File: src/rtl/adj_fetch_ctrl.sv
// adj_fetch_ctrl
//   Walks every interior pixel of a frame (the one-pixel border is never a
//   centre). For each centre it reads the 8 neighbours from the frame buffer,
//   forwards each returned byte to an external 8-register store, and then
//   presents the centre to a datapath until dpReady is sampled high.
//
//   Optional build macro: ADJ_FETCH_CENTER_EN
//     defined   - a 9th read fetches the centre pixel itself; the byte is
//                 captured into centerPix and is not written to the store.
//     undefined - 8 reads per centre, centerPix is tied to zero.
//
// Ports
//   clock, nReset          system clock (rising edge), async active-low reset
//   start                  one-cycle frame request, honoured only when idle
//   fbRead/fbAddr          frame-buffer read strobe and linear address y*IMG_W+x
//   fbRdData               read data, valid the cycle after fbRead
//   regAddr/regData        neighbour index / value toward the register store
//   regWrEn                cycle carries a newly read neighbour
//   matReaden, pixValid    neighbour set complete, centre offered to datapath
//   dpReady                datapath accepts the offered centre
//   centerAddr, centerPix  linear address / value of the current centre
//   busy, frameDone        frame in progress / one-cycle end-of-frame pulse
//
// State    | meaning
// IDLE     | waiting for start
// ISSUE    | one frame-buffer read per cycle, neighbour k = 0..N_RD-1
// DRAIN    | two cycles for the last read data to reach the store
// PRESENT  | centre offered, held until dpReady
// DONE     | frameDone pulse, back to IDLE

module adj_fetch_ctrl #(
  parameter int IMG_W  = 64,
  parameter int IMG_H  = 64,
  parameter int ADDR_W = 12
) (
  input  logic              clock,
  input  logic              nReset,
  input  logic              start,
  output logic              fbRead,
  output logic [ADDR_W-1:0] fbAddr,
  input  logic [7:0]        fbRdData,
  output logic [2:0]        regAddr,
  output logic [7:0]        regData,
  output logic              regWrEn,
  output logic              matReaden,
  output logic              pixValid,
  input  logic              dpReady,
  output logic [ADDR_W-1:0] centerAddr,
  output logic [7:0]        centerPix,
  output logic              busy,
  output logic              frameDone
);

`ifdef ADJ_FETCH_CENTER_EN
  localparam int N_RD = 9;
  localparam int KW   = 4;
`else
  localparam int N_RD = 8;
  localparam int KW   = 3;
`endif

  localparam int XW = $clog2(IMG_W);
  localparam int YW = $clog2(IMG_H);

  localparam logic [XW-1:0]     X_LAST = XW'(IMG_W - 2);
  localparam logic [YW-1:0]     Y_LAST = YW'(IMG_H - 2);
  localparam logic [ADDR_W-1:0] W_A    = ADDR_W'(IMG_W);
  localparam logic [ADDR_W-1:0] ONE_A  = ADDR_W'(1);
  localparam logic [KW-1:0]     K_LAST = KW'(N_RD - 1);

  typedef enum logic [2:0] {
    IDLE    = 3'd0,
    ISSUE   = 3'd1,
    DRAIN   = 3'd2,
    PRESENT = 3'd3,
    DONE    = 3'd4
  } state_t;

  state_t            state_q, state_d;
  logic [KW-1:0]     tmr_q, tmr_d;
  logic [XW-1:0]     x_q, x_d;
  logic [YW-1:0]     y_q, y_d;
  logic [ADDR_W-1:0] center_q, center_d;
  logic [KW-1:0]     k;
  logic              rd_pend_q;
  logic [KW-1:0]     rd_k_q;

  // The timer counts down through ISSUE, so the neighbour index runs upward.
  assign k = K_LAST - tmr_q;

  always_ff @(posedge clock or negedge nReset) begin
    if (!nReset) begin
      state_q  <= IDLE;
      tmr_q    <= '0;
      x_q      <= XW'(1);
      y_q      <= YW'(1);
      center_q <= '0;
    end else begin
      state_q  <= state_d;
      tmr_q    <= tmr_d;
      x_q      <= x_d;
      y_q      <= y_d;
      center_q <= center_d;
    end
  end

  always_comb begin
    state_d   = state_q;
    tmr_d     = tmr_q;
    x_d       = x_q;
    y_d       = y_q;
    center_d  = center_q;
    fbRead    = 1'b0;
    fbAddr    = '0;
    matReaden = 1'b0;
    pixValid  = 1'b0;
    busy      = 1'b0;
    frameDone = 1'b0;

    case (state_q)
      IDLE: begin
        if (start) begin
          state_d  = ISSUE;
          tmr_d    = K_LAST;
          x_d      = XW'(1);
          y_d      = YW'(1);
          center_d = W_A + ONE_A;
        end
      end

      ISSUE: begin
        busy   = 1'b1;
        fbRead = 1'b1;
        case (k)
          KW'(0):  fbAddr = center_q - W_A - ONE_A;
          KW'(1):  fbAddr = center_q - W_A;
          KW'(2):  fbAddr = center_q - W_A + ONE_A;
          KW'(3):  fbAddr = center_q + ONE_A;
          KW'(4):  fbAddr = center_q + W_A + ONE_A;
          KW'(5):  fbAddr = center_q + W_A;
          KW'(6):  fbAddr = center_q + W_A - ONE_A;
          KW'(7):  fbAddr = center_q - ONE_A;
          default: fbAddr = center_q;
        endcase
        if (tmr_q == '0) begin
          state_d = DRAIN;
          tmr_d   = KW'(1);
        end else begin
          tmr_d = tmr_q - KW'(1);
        end
      end

      DRAIN: begin
        busy = 1'b1;
        if (tmr_q == '0) state_d = PRESENT;
        else             tmr_d   = tmr_q - KW'(1);
      end

      PRESENT: begin
        busy      = 1'b1;
        matReaden = 1'b1;
        pixValid  = 1'b1;
        if (dpReady) begin
          if (x_q == X_LAST && y_q == Y_LAST) begin
            state_d = DONE;
          end else begin
            state_d = ISSUE;
            tmr_d   = K_LAST;
            if (x_q == X_LAST) begin
              // Last interior pixel of the row to first interior pixel of
              // the next row skips the two border pixels in between.
              x_d      = XW'(1);
              y_d      = y_q + YW'(1);
              center_d = center_q + ADDR_W'(3);
            end else begin
              x_d      = x_q + XW'(1);
              center_d = center_q + ONE_A;
            end
          end
        end
      end

      DONE: begin
        frameDone = 1'b1;
        state_d   = IDLE;
      end

      default: state_d = IDLE;
    endcase
  end

  assign centerAddr = center_q;

  // Read return pipeline: remember which k was read so the byte arriving the
  // next cycle can be registered toward the store one cycle later.
  always_ff @(posedge clock or negedge nReset) begin
    if (!nReset) begin
      rd_pend_q <= 1'b0;
      rd_k_q    <= '0;
    end else begin
      rd_pend_q <= fbRead;
      rd_k_q    <= k;
    end
  end

`ifdef ADJ_FETCH_CENTER_EN
  logic [7:0] center_pix_q;

  always_ff @(posedge clock or negedge nReset) begin
    if (!nReset) begin
      regWrEn      <= 1'b0;
      regAddr      <= '0;
      regData      <= '0;
      center_pix_q <= '0;
    end else if (rd_pend_q && rd_k_q == K_LAST) begin
      regWrEn      <= 1'b0;
      center_pix_q <= fbRdData;
    end else if (rd_pend_q) begin
      regWrEn <= 1'b1;
      regAddr <= rd_k_q[2:0];
      regData <= fbRdData;
    end else begin
      regWrEn <= 1'b0;
    end
  end

  assign centerPix = center_pix_q;
`else
  always_ff @(posedge clock or negedge nReset) begin
    if (!nReset) begin
      regWrEn <= 1'b0;
      regAddr <= '0;
      regData <= '0;
    end else if (rd_pend_q) begin
      regWrEn <= 1'b1;
      regAddr <= rd_k_q;
      regData <= fbRdData;
    end else begin
      regWrEn <= 1'b0;
    end
  end

  assign centerPix = 8'd0;
`endif

endmodule
File: config.mk
export PLATFORM = ihp-sg13g2
export DESIGN_NAME = adj_fetch_ctrl
export DESIGN_NICKNAME = d
export VERILOG_FILES = /design/src/rtl/adj_fetch_ctrl.sv
export SDC_FILE = /design/constraint.sdc
export NUM_CORES = 1
export LEC_CHECK = 0
export ABC_AREA = 1
export BUFFER_PORTS_ARGS = -buffer_cell sg13g2_buf_4
export CAP_MARGIN = 10
export CORE_UTILIZATION = 25
export CTS_CLUSTER_DIAMETER = 60
export CTS_CLUSTER_SIZE = 7
export DETAILED_ROUTE_END_ITERATION = 16
export PLACE_DENSITY = 0.48
export SETUP_SLACK_MARGIN = 0.02
export SLEW_MARGIN = 10
export SYNTH_ARGS = -nofsm -noshare
export SYNTH_HDL_FRONTEND = slang
export SYNTH_SLANG_ARGS = --single-unit
File: constraint.sdc
create_clock -name clock -period 1.8 [get_ports clock]
set_clock_uncertainty 0.15 [all_clocks]
set_input_delay 0.09 -clock clock [delete_from_list [all_inputs] [get_ports clock]]
set_output_delay 0.09 -clock clock [all_outputs]
set_load 0.01 [all_outputs]
; ---- Word level (Yosys, flattened, before mapping)
; Index checks and enable logic that the tools add are counted.
[word_totals]
regBits = 46
elab_cells = 87
inputBits = 12
[op_classes]
add_sub_neg = 13
eq_ne = 20
n_reduce_logical = 11
muxes = 33
[ops]
columns = op, count
row1 = 12-bit case mux with 8 select lines, 1
row2 = 12-bit 2-to-1 mux, 5
row3 = 6-bit 2-to-1 mux, 7
row4 = 12-bit by 1-bit adder with 12-bit output (second input constant), 3
row5 = 12-bit by 1-bit subtractor with 12-bit output (second input constant), 3
row6 = 3-bit 2-to-1 mux, 10
row7 = 12-bit case mux with 2 select lines, 1
row8 = 3-bit case mux with 4 select lines, 2
row9 = 6-bit case mux with 2 select lines, 2
row10 = 3-bit equality test (second input constant), 5
row11 = 2-bit != test (second input constant), 7
row12 = 12-bit by 2-bit adder with 12-bit output (second input constant), 1
row13 = 12-bit by 7-bit adder with 12-bit output (second input constant), 1
row14 = 6-bit by 1-bit adder with 6-bit output (second input constant), 2
row15 = 3-bit by 2-bit equality test with 1-bit output (second input constant), 4
row16 = 6-bit equality test (second input constant), 2
row17 = 12-bit by 7-bit subtractor with 12-bit output (second input constant), 1
row18 = 5-bit AND reduction, 2
row19 = 3-bit zero test, 3
row20 = 4-bit AND reduction, 2
row21 = 3-bit by 1-bit equality test with 1-bit output (second input constant), 2
row22 = 1-bit 2-to-1 mux, 5
row23 = 4-bit nonzero test, 1
row24 = 3-bit OR reduction, 1
row25 = 4 further kinds, 4

; ---- Logic depth before layout (Yosys ltp)
; Gate-level depths: netlist of the first run.
[depth]
word_depth = 5
depth_mapped = 16
mapped_depth_nobuf = 15

; ---- Worst setup path before layout of the first run
; Ideal clock, no wire load.
[synth_path]
path_kind = reg2out
from = reg center_q[0], in the netlist centerAddr[0]
to = out fbAddr[11]
path_stages_with_launch = 13
arrival_ns = 1.226
path_buffers = 0
path_slack_ns = 0.334
path_cell_list = dfrbpq_1 nor2_2 nand3_1 nor3_2 nand2_2 nor2_2 nand2_2 nor2b_2 nand2_2 nand2b_2 nor2b_2 nor2_2 nor2b_2
[synth_between]
elab_chain_cells = 4
word_cells_on_any_way = 10
[synth_rtl]
columns = element, line
row1 = "start, declared", 83  ; logic [ADDR_W-1:0] center_q, center_d;
row2 = "start signal, assigned", 103  ; center_q <= center_d;
row3 = 12-bit by 7-bit adder with 12-bit output or 12-bit by 7-bit subtractor with 12-bit output (tied branches), n/a
row4 = 12-bit by 1-bit subtractor with 12-bit output (tied with other cells), 141  ; KW'(6): fbAddr = center_q + W_A - ONE_A;
row5 = 12-bit case mux with 8 select lines (*), 134  ; case (k)
row6 = 12-bit 2-to-1 mux (*), 120  ; case (state_q)
row7 = "end, declared", 40  ; output logic [ADDR_W-1:0] fbAddr,
; Every way passes the cells marked *; elsewhere a longest branch is shown, timed or not.

; ---- Worst setup path after layout of the first run
[layout_path]
from = reg center_q[7], in the netlist centerAddr[7]
to = out fbAddr[7]
; Same word-level chain as after synthesis.

==> results_dict.tcl, run 1 <==
set metrics [dict create \
    status "complete, no violations" \
    taps 0 \
    min_period_ns 1.74 \
    finalWeightedCongestion 0.497 \
    clockBufferDepth 2 \
    setup-violations-final 0 \
    postRouteAntennaNets 0 \
    hold_path.class "reg -> reg" \
    rows 41 \
    start_util_pct 25.6 \
    finalPower_mw 4.83 \
    grt_start_max_net_pins 9 \
    syn_inst 483 \
    final_common_cell "nand2_1" \
    clk_latency_ns 0.17 \
    vias_per_cell 5.78 \
    wirelength_metal2_mm 7.43 \
    first_global_vias 3519 \
    firstDrtPassIters 4 \
    die_w_um 193 \
    ctsHtreeMaxLevel 3 \
    clkTransAtPathRegs_ns 0.03 \
    yosysSeqAreaShare_pct 36.1 \
    antenna_found_initial 0 \
    final_cell_mix "nand2_1 (77), buf_1 (60), buf_4 (53), inv_1 (52), nor2_1 (45)" \
    critical-path-top-delay-family "compound AO/OA/AOI/OAI gates" \
    rsz0062_at_grt "true" \
    critPathArrivalTime_ns 1.50 \
    tightest_slew_ns 0.247 \
    dieArea_um2 37200 \
    dr_wl_metal4_um 845 \
    leakagePower_nw 1080 \
    maxSlewViolCount 0 \
    cp_common_cell "nor2_2" \
    cts_buffers 9 \
    wl_mm 14.9 \
    drv_fanout 0 \
    min_from "y_q[4]" \
    ir_drop_v 0.0106 \
    num-nets-final 615 \
    core_um2 24400 \
    finalSetupTns_ns 0 \
    path_buf_inv 3 \
    path_cells "buf_2 > nor2_2 > nor2_2 > xnor2_1 > nor2_2 > buf_2 > nor2_2 > a221oi_1 > a21oi_1 > buf_4" \
    critPathKind "reg -> out" \
    vias 3485 \
    grt.overflow.total 0 \
    yosys_warnings 1 \
    crit_slowest_cell "a221oi_1" \
    numClockSinks 46 \
    whs_ns 0.137 \
    portBuffers 52 \
    wl_metal3_mm 6.65 \
    die_h_um 193 \
    fmax_mhz 574 \
    detailed_place_hpwl_mm 12.0 \
    crit_fanout 8 \
    synthDistinctLibCells 33 \
    routedWlPerCell_um 24.8 \
    end_kind "primary output" \
    timing.rr.start "state_q[0]" \
    slew_headroom_pct 90.2 \
    post-route-period-util_pct 96.7 \
    antenna_cells 0 \
    syn_area_per_cell_um2 12.9 \
    critPathMaxStageDelay_ns 0.23 \
    netlist_area_um2 6240 \
    first_iter_violations 153 \
    drv_cap 0 \
    power_density_nw_per_um2 628 \
    worst_ep_required_time_ns 1.56 \
    drive_gt1_share_pct 23.5 \
    cp-start-kind "flop" \
    drc 0 \
    startpoint "centerAddr[7]" \
    cts_tree "done" \
    pin_count 61 \
    grt_usage_pct 5.39 \
    syn_to_final_growth_pct 23.4 \
    ys_ff_latch 46 \
    grt_pass1_wl_mm 23.0 \
    finalHoldViolCount 0 \
    root_buffer "buf_8" \
]
==> kinds of logic after synthesis <==
logic type | synth area share, %
multiplexers | 3.20
flip-flops | 36.1
AO/OA/AOI/OAI | 15.7
AND/OR/NAND/NOR | 28.6
buffers and inverters | 12.1
other | 0.116
XOR/XNOR | 4.19
==> worst register-to-register path: cells and delay by family, from the launching register on <==
family,cells,stage delay (ns)
buffers and inverters,5,0.52
AND/OR/NAND/NOR,4,0.39
AO/OA/AOI/OAI,2,0.22
flip-flops,1,0.21
==> report_power, final <==
group	total, mW	switching (mW)	internal (mW)
Clock	0.631	0.259	0.371
Combinational	2.17	1.21	0.962
Sequential	2.03	0.175	1.86
==> final timing paths <==
path / slack [ns] / cells after the start / endpoint
max in group asynchronous: 0.64 / 4 / regData[6]
setup reg to reg: 0.19 / 11 / y_q[0]
hold reg to reg: 0.14 / 2 / y_q[4]
hold / removal: 0.14 / 2 / y_q[4]
min in group asynchronous: 0.34 / 2 / centerAddr[1]
setup / recovery: 0.06 / 10 / fbAddr[7]
==> cell usage after synthesis, drive strengths merged <==
master / instances / share of area (%)
dfrbpq: 46 / 36
nand3b: 1 / 0.20
nor2b: 10 / 1.7
a21o: 3 / 0.61
tielo: 1 / 0.12
nor3: 11 / 2.2
xnor2: 18 / 4.2
o21ai: 44 / 6.4
nand4: 6 / 1.0
nor2: 62 / 8.0
a21oi: 40 / 5.9
inv: 65 / 6.3
nand2: 90 / 11
nand2b: 8 / 1.3
buf: 30 / 5.8
a221oi: 3 / 0.70
mux2: 11 / 3.2
and2: 2 / 0.29
and3: 1 / 0.20
nand3: 19 / 2.8
a22oi: 12 / 2.1
==> layer usage <==
layer   part of all wire (%)  track usage (%)
Metal2                    50             13.2
Metal3                    45             8.69
Metal4                   5.7            0.192
Metal5                     0                0
==> registers in the layout, summed over array words and instances (netlist names), 3 cells and up <==
signal	flops
state_q	3
x_q	6
tmr_q	3
rd_k_q	3
y_q	6
centerAddr	12
regData	8
regAddr	3
==> layout make-up <==
| class | instances | area (µm²) |
|---|---|---|
| tie | 8 | 58.1 |
| clock buffer | 9 | 212 |
| multi-input combinational | 341 | 3280 |
| sequential | 46 | 2270 |
| fill | 1681 | 16700 |
| timing repair buffer | 132 | 1470 |
| inverter | 65 | 399 |
| clock inverter | 2 | 10.9 |
==> stage by stage <==
step	util, %	area, µm²	std cells	setup WS, ns
2_1_floorplan	-	6290	490	0.334
3_3_place_gp	28.8	7030	559	0.124
3_5_place_dp	28.8	7030	559	0.125
4_1_cts	30.8	7520	589	0.00341
5_1_grt	31.6	7700	603	-0.0820
6_report	31.6	7700	603	0.0591
==> timing repair <==
| action | 4_1_cts | 5_1_grt |
|---|---|---|
| resized for setup | 13 | 20 |
| setup buffers | 10 | 14 |
| hold endpoints to repair | 9 | 0 |
| hold buffers | 9 | 0 |
| pin swaps | 8 | 21 |
| endpoints found under the setup margin | 8 | 13 |
Power figures use the tool's default switching activity.
==> run 2: changes to the inputs <==
--- a/config.mk
+++ b/config.mk
@@ -13,7 +13,7 @@
 export CTS_CLUSTER_SIZE = 7
 export DETAILED_ROUTE_END_ITERATION = 16
 export PLACE_DENSITY = 0.48
-export SETUP_SLACK_MARGIN = 0.02
+export SETUP_SLACK_MARGIN = 0.5
 export SLEW_MARGIN = 10
 export SYNTH_ARGS = -nofsm -noshare
 export SYNTH_HDL_FRONTEND = slang
==> results_dict.tcl, run 2 (synthesized netlist as in run 1, its figures left out) <==
set metrics [dict create \
    ctsHtreeMaxLevel 3 \
    tightest_slew_ns 0.255 \
    sw_frac_of_total_pct 33.2 \
    nFillCells 1595 \
    antenna_cells 0 \
    fmax_mhz 567 \
    pin_count 61 \
    vias 3903 \
    clk_latency_ns 0.18 \
    leakagePower_nw 1010 \
    finalHoldViolCount 0 \
    cts_tree "done" \
    worst_ep_required_time_ns 1.56 \
    clkTransAtPathRegs_ns 0.03 \
    routedWlPerCell_um 23.7 \
    internal_power_mw 4.06 \
    drive_gt1_share_pct 34.5 \
    cts_buffers 9 \
    whs_ns 0.122 \
    path_cells "nor2_2 > buf_1 > nand3_1 > nand3_1 > nand2_1 > nor2b_2 > nor2b_2 > xnor2_1 > nand2_1 > a21oi_2 > buf_8" \
    min_period_ns 1.76 \
    vias_per_cell 5.52 \
    rr_worst_depth 15 \
    critPathMaxStageDelay_ns 0.21 \
    firstDrtPassIters 4 \
    grt_start_max_net_pins 9 \
    finalPower_mw 6.08 \
    postRouteAntennaNets 0 \
    worst-path-stages 11 \
    pre_cts_slack_ns 0.0200 \
    r2r_slack_ns 0.25 \
    crit_fanout 6 \
    first_global_vias 3933 \
    critPathKind "reg -> out" \
    power_frac_clock_pct 11.1 \
    hold_path.class "reg -> reg" \
    wl_mm 16.8 \
    fin_ws_ns 0.0365 \
    portBuffers 52 \
    rsz0062_at_grt "true" \
    critPathArrivalTime_ns 1.52 \
    timing.rr.start "centerAddr[1]" \
    grt.overflow.total 0 \
    setup-violations-final 0 \
    post-route-util_pct 37.6 \
    power_switching_mw 2.02 \
    core_um2 24400 \
    hold_path_depth 0 \
    grt_usage_pct 5.97 \
    status "complete, no violations" \
    maxSlewViolCount 0 \
    reg2reg_to "centerAddr[4]" \
    final_cell_mix "buf_1 (136), nand2_1 (58), buf_4 (53), o21ai_1 (44), inv_1 (43)" \
    syn_to_final_growth_pct 47.0 \
    min_to "regWrEn" \
    pwr-share-seq_pct 33.3 \
    combPwrFrac_pct 55.6 \
    start_util_pct 25.6 \
    numClockSinks 46 \
    die_w_um 193 \
    ir_drop_v 0.00739 \
    final_common_cell "buf_1" \
    grt_pass1_wl_mm 25.7 \
    slew_headroom_pct 89.8 \
    critical-path-top-delay-family "simple AND/OR/NAND/NOR gates" \
    path_buf_inv 2 \
    cp-start-kind "flop" \
    crit_slowest_cell "dfrbpq_2" \
    drv_fanout 0 \
    finalSetupTns_ns 0 \
    drc 0 \
    end_kind "primary output" \
    die_h_um 193 \
    finalWeightedCongestion 0.496 \
    power_density_nw_per_um2 663 \
    clockBufferDepth 2 \
    drv_cap 0 \
    post-route-period-util_pct 98.0 \
    taps 0 \
    num-nets-final 714 \
    antenna_found_initial 0 \
    dieArea_um2 37200 \
    root_buffer "buf_8" \
    min_from "rd_pend_q" \
    detailed_place_hpwl_mm 12.2 \
    largest_reg_flops 12 \
    rows 41 \
    first_iter_violations 211 \
]
-- run 2: cell types whose count changed in the layout (fill, tap and decap cells not counted), sizes merged --
| cell | change |
|---|---|
| buf | +104 |
-- run 2: layout make-up --
type	count	area [µm²]	share of cell area, %
Multi-Input combinational cell	341	3520	38.3
Tie cell	8	58.1	0.633
Timing Repair Buffer	231	2590	28.2
Clock inverter	2	10.9	0.119
Clock buffer	14	249	2.71
Inverter	65	464	5.06
Sequential cell	46	2290	24.9
-- run 2: timing repair --
action	4_1_cts	5_1_grt
hold endpoints to repair	12	0
hold buffers	9	0
resized for setup	93	61
cloned	0	0
setup buffers	96	33
pin swaps	43	52
endpoints found under the setup margin	41	43
-- run 2: layer usage --
layer / global-route usage, % / wire length (µm) / up-vias
Metal1: - / - / 2028
Metal2: 13.8 / 8400 / 1793
Metal3: 10.3 / 8020 / 79
Metal4: 0 / 363 / 3
Metal5: 0 / 5 / -
-- run 2: worst max-delay path by stage --
stage | from | end | slack [ns]
final | centerAddr[6] | fbAddr[10] | 0.04
after global routing | centerAddr[0] | fbAddr[11] | -0.07
after CTS | centerAddr[8] | fbAddr[11] | 0.07
after detailed placement | tmr_q[2] | fbAddr[11] | 0.02
after global placement | tmr_q[2] | fbAddr[8] | 0.006
after floorplan | centerAddr[0] | fbAddr[11] | 0.37
-- run 2: metrics by stage --
| stage | instance area (µm²) | std cells |
|---|---|---|
| 6_report | 9180 | 707 |
| 5_1_grt | 9180 | 707 |
| 4_1_cts | 8550 | 674 |
| 3_5_place_dp | 7030 | 553 |
| 3_3_place_gp | 7030 | 553 |
| 2_1_floorplan | 6380 | 490 |
-- run 2: power by group through the flow --
stage                     clock (mW)  combinational, mW  sequential, mW
after floorplan                    0               1.36            2.02
after global placement             0               1.99            2.05
after detailed placement           0               2.00            2.07
after CTS                      0.691               2.79            2.02
after global routing           0.728               3.65            2.06
final                          0.676               3.38            2.02
-- run 2: worst reg2reg max path, delay by kind of cell (launching register included) --
| kind | cells | stage delay, ns |
|---|---|---|
| AO/OA/AOI/OAI | 3 | 0.23 |
| buffers and inverters | 9 | 0.60 |
| flip-flops | 1 | 0.20 |
| AND/OR/NAND/NOR | 3 | 0.27 |
==> run 3: changes to the inputs <==
--- a/config.mk
+++ b/config.mk
@@ -8,13 +8,13 @@
 export ABC_AREA = 1
 export BUFFER_PORTS_ARGS = -buffer_cell sg13g2_buf_4
 export CAP_MARGIN = 10
-export CORE_UTILIZATION = 25
+export CORE_UTILIZATION = 58
 export CTS_CLUSTER_DIAMETER = 60
 export CTS_CLUSTER_SIZE = 7
 export DETAILED_ROUTE_END_ITERATION = 16
-export PLACE_DENSITY = 0.48
+export PLACE_DENSITY = 0.89
 export SETUP_SLACK_MARGIN = 0.5
-export SLEW_MARGIN = 10
+export SLEW_MARGIN = 20
 export SYNTH_ARGS = -nofsm -noshare
 export SYNTH_HDL_FRONTEND = slang
 export SYNTH_SLANG_ARGS = --single-unit
==> results_dict.tcl, run 3 (synthesized netlist as in run 1, its figures left out) <==
set metrics [dict create \
    status "finished with violations" \
    violations "negative setup slack" \
    rsz0062_at_grt "true" \
    slew_headroom_pct 87.5 \
    start_util_pct 59.2 \
    r2r_slack_ns 0 \
    detailed_place_hpwl_mm 10.6 \
    dpl_cell_area_um2 6950 \
    die_w_um 139 \
    antenna_found_initial 0 \
    root_buffer "buf_4" \
    critPathArrivalTime_ns 1.80 \
    crit_fanout 5 \
    drive_gt1_share_pct 37.7 \
    whs_ns 0.183 \
    min_to "regData[6]" \
    hold_path.class "reg -> reg" \
    ctsHtreeMaxLevel 3 \
    worst_ep_required_time_ns 1.56 \
    leakagePower_nw 207 \
    routedWlPerCell_um 35.7 \
    hold_path_depth 1 \
    finalWeightedCongestion 0.510 \
    numClockSinks 46 \
    final_common_cell "buf_1" \
    drv_cap 0 \
    cts_tree "done" \
    wl_metal3_mm 8.88 \
    first_global_vias 4016 \
    grt_usage_pct 13.1 \
    setup-violations-final 6 \
    fmax_mhz 491 \
    dr_wl_metal4_mm 5.01 \
    finalHoldViolCount 0 \
    vias_per_cell 7.50 \
    rr_worst_depth 11 \
    grt_pass1_wl_mm 28.6 \
    first_iter_violations 889 \
    reg2reg_to "centerAddr[10]" \
    wl_mm 24.2 \
    wirelength_metal2_mm 10.2 \
    vias 5076 \
    critPathKind "reg -> out" \
    tightest_slew_ns 0.313 \
    rows 27 \
    clk_latency_ns 0.23 \
    clockBufferDepth 2 \
    postLayoutCellArea_um2 9050 \
    min_from "regData[6]" \
    clkTransAtPathRegs_ns 0.05 \
    maxSlewViolCount 0 \
    drc 0 \
    taps 0 \
    num-nets-final 685 \
    antenna_cells 0 \
    power_density_nw_per_um2 716 \
    post-route-period-util_pct 113 \
    firstDrtPassIters 5 \
    grt.overflow.total 0 \
    post-route-util_pct 86.0 \
    grt_start_max_net_pins 9 \
    final_cell_mix "buf_1 (102), nand2_1 (54), buf_4 (54), o21ai_1 (44), inv_1 (40)" \
    cp-start-kind "flop" \
    pre_cts_slack_ns 0.0903 \
    drv_fanout 0 \
    cts_buffers 9 \
    syn_to_final_growth_pct 45.1 \
    core_um2 10500 \
    ir_drop_v 0.0113 \
    largest_reg_flops 12 \
    timing.rr.start "centerAddr[0]" \
    end_kind "primary output" \
    fin_ws_ns -0.236 \
    postRouteAntennaNets 0 \
    min_period_ns 2.04 \
    dieArea_um2 19200 \
    die_h_um 139 \
    finalSetupTns_ns -0.551 \
    pin_count 61 \
    portBuffers 52 \
]
==> run 3: cell count changes in the layout (fill, tap and decap cells not counted), moves of 2 or more <==
cell / previous run / this run
nand2_2: 32 / 36
nand2_1: 58 / 54
inv_4: 8 / 6
buf_16: 4 / 6
inv_2: 14 / 18
buf_1: 136 / 102
buf_2: 18 / 20
inv_1: 43 / 40
==> run 3: timing repair <==
action | in CTS | in global routing
endpoints found under the setup margin | 39 | 42
gates resized for setup | 94 | 74
setup buffers | 88 | 26
hold endpoints to repair | 10 | 0
hold buffers | 9 | 0
pin swaps | 50 | 43
==> run 3: final cells by class <==
type	count	area, µm²
timing repair buffer	202	2530
inverter	65	474
clock buffer	13	160
sequential	46	2290
tie	8	58.1
clock inverter	2	10.9
multi-input combinational	341	3530
fill	255	1480
==> run 3: worst max path at each step <==
| stage | start | slack (ns) | end | depth (start not counted) |
|---|---|---|---|---|
| 3_3_place_gp | centerAddr[8] | 0.15 | fbAddr[11] | 11 |
| 3_5_place_dp | centerAddr[8] | 0.09 | fbAddr[11] | 11 |
| 5_1_grt | centerAddr[1] | -0.27 | fbAddr[10] | 12 |
| 2_1_floorplan | centerAddr[0] | 0.37 | fbAddr[11] | 12 |
| 4_1_cts | centerAddr[7] | 0.05 | fbAddr[11] | 11 |
| 6_report | centerAddr[0] | -0.24 | fbAddr[10] | 12 |
==> run 3: per-layer routing <==
layer,up-vias,track usage (%),part of all wire [%]
Metal5,-,0,0.60
Metal2,2369,36.0,42
Metal1,1970,-,-
Metal4,30,1.99,21
Metal3,707,17.0,37
==> run 3: stage by stage <==
step                      power (mW)  std cells
after floorplan                 3.38        490
after global placement          3.93        539
after detailed placement        4.00        539
after CTS                       5.31        651
after global routing            6.63        677
final                           6.48        677
==> run 3: critical path, stage by stage (launching register included) <==
cell      delay (ns)
dfrbpq_2        0.23
nand2_2         0.08
nor2_2          0.13
nand2_2         0.10
nor2_2          0.12
inv_4           0.06
o21ai_1         0.16
nand2_1         0.16
inv_1           0.12
a21oi_1         0.09
nor2b_1         0.10
a21oi_2         0.09
buf_8           0.09
==> run 3: where the power goes <==
part	internal, mW	switching (mW)	total, mW
Clock	0.214	0.293	0.507
Sequential	1.86	0.226	2.09
Combinational	1.92	1.97	3.89
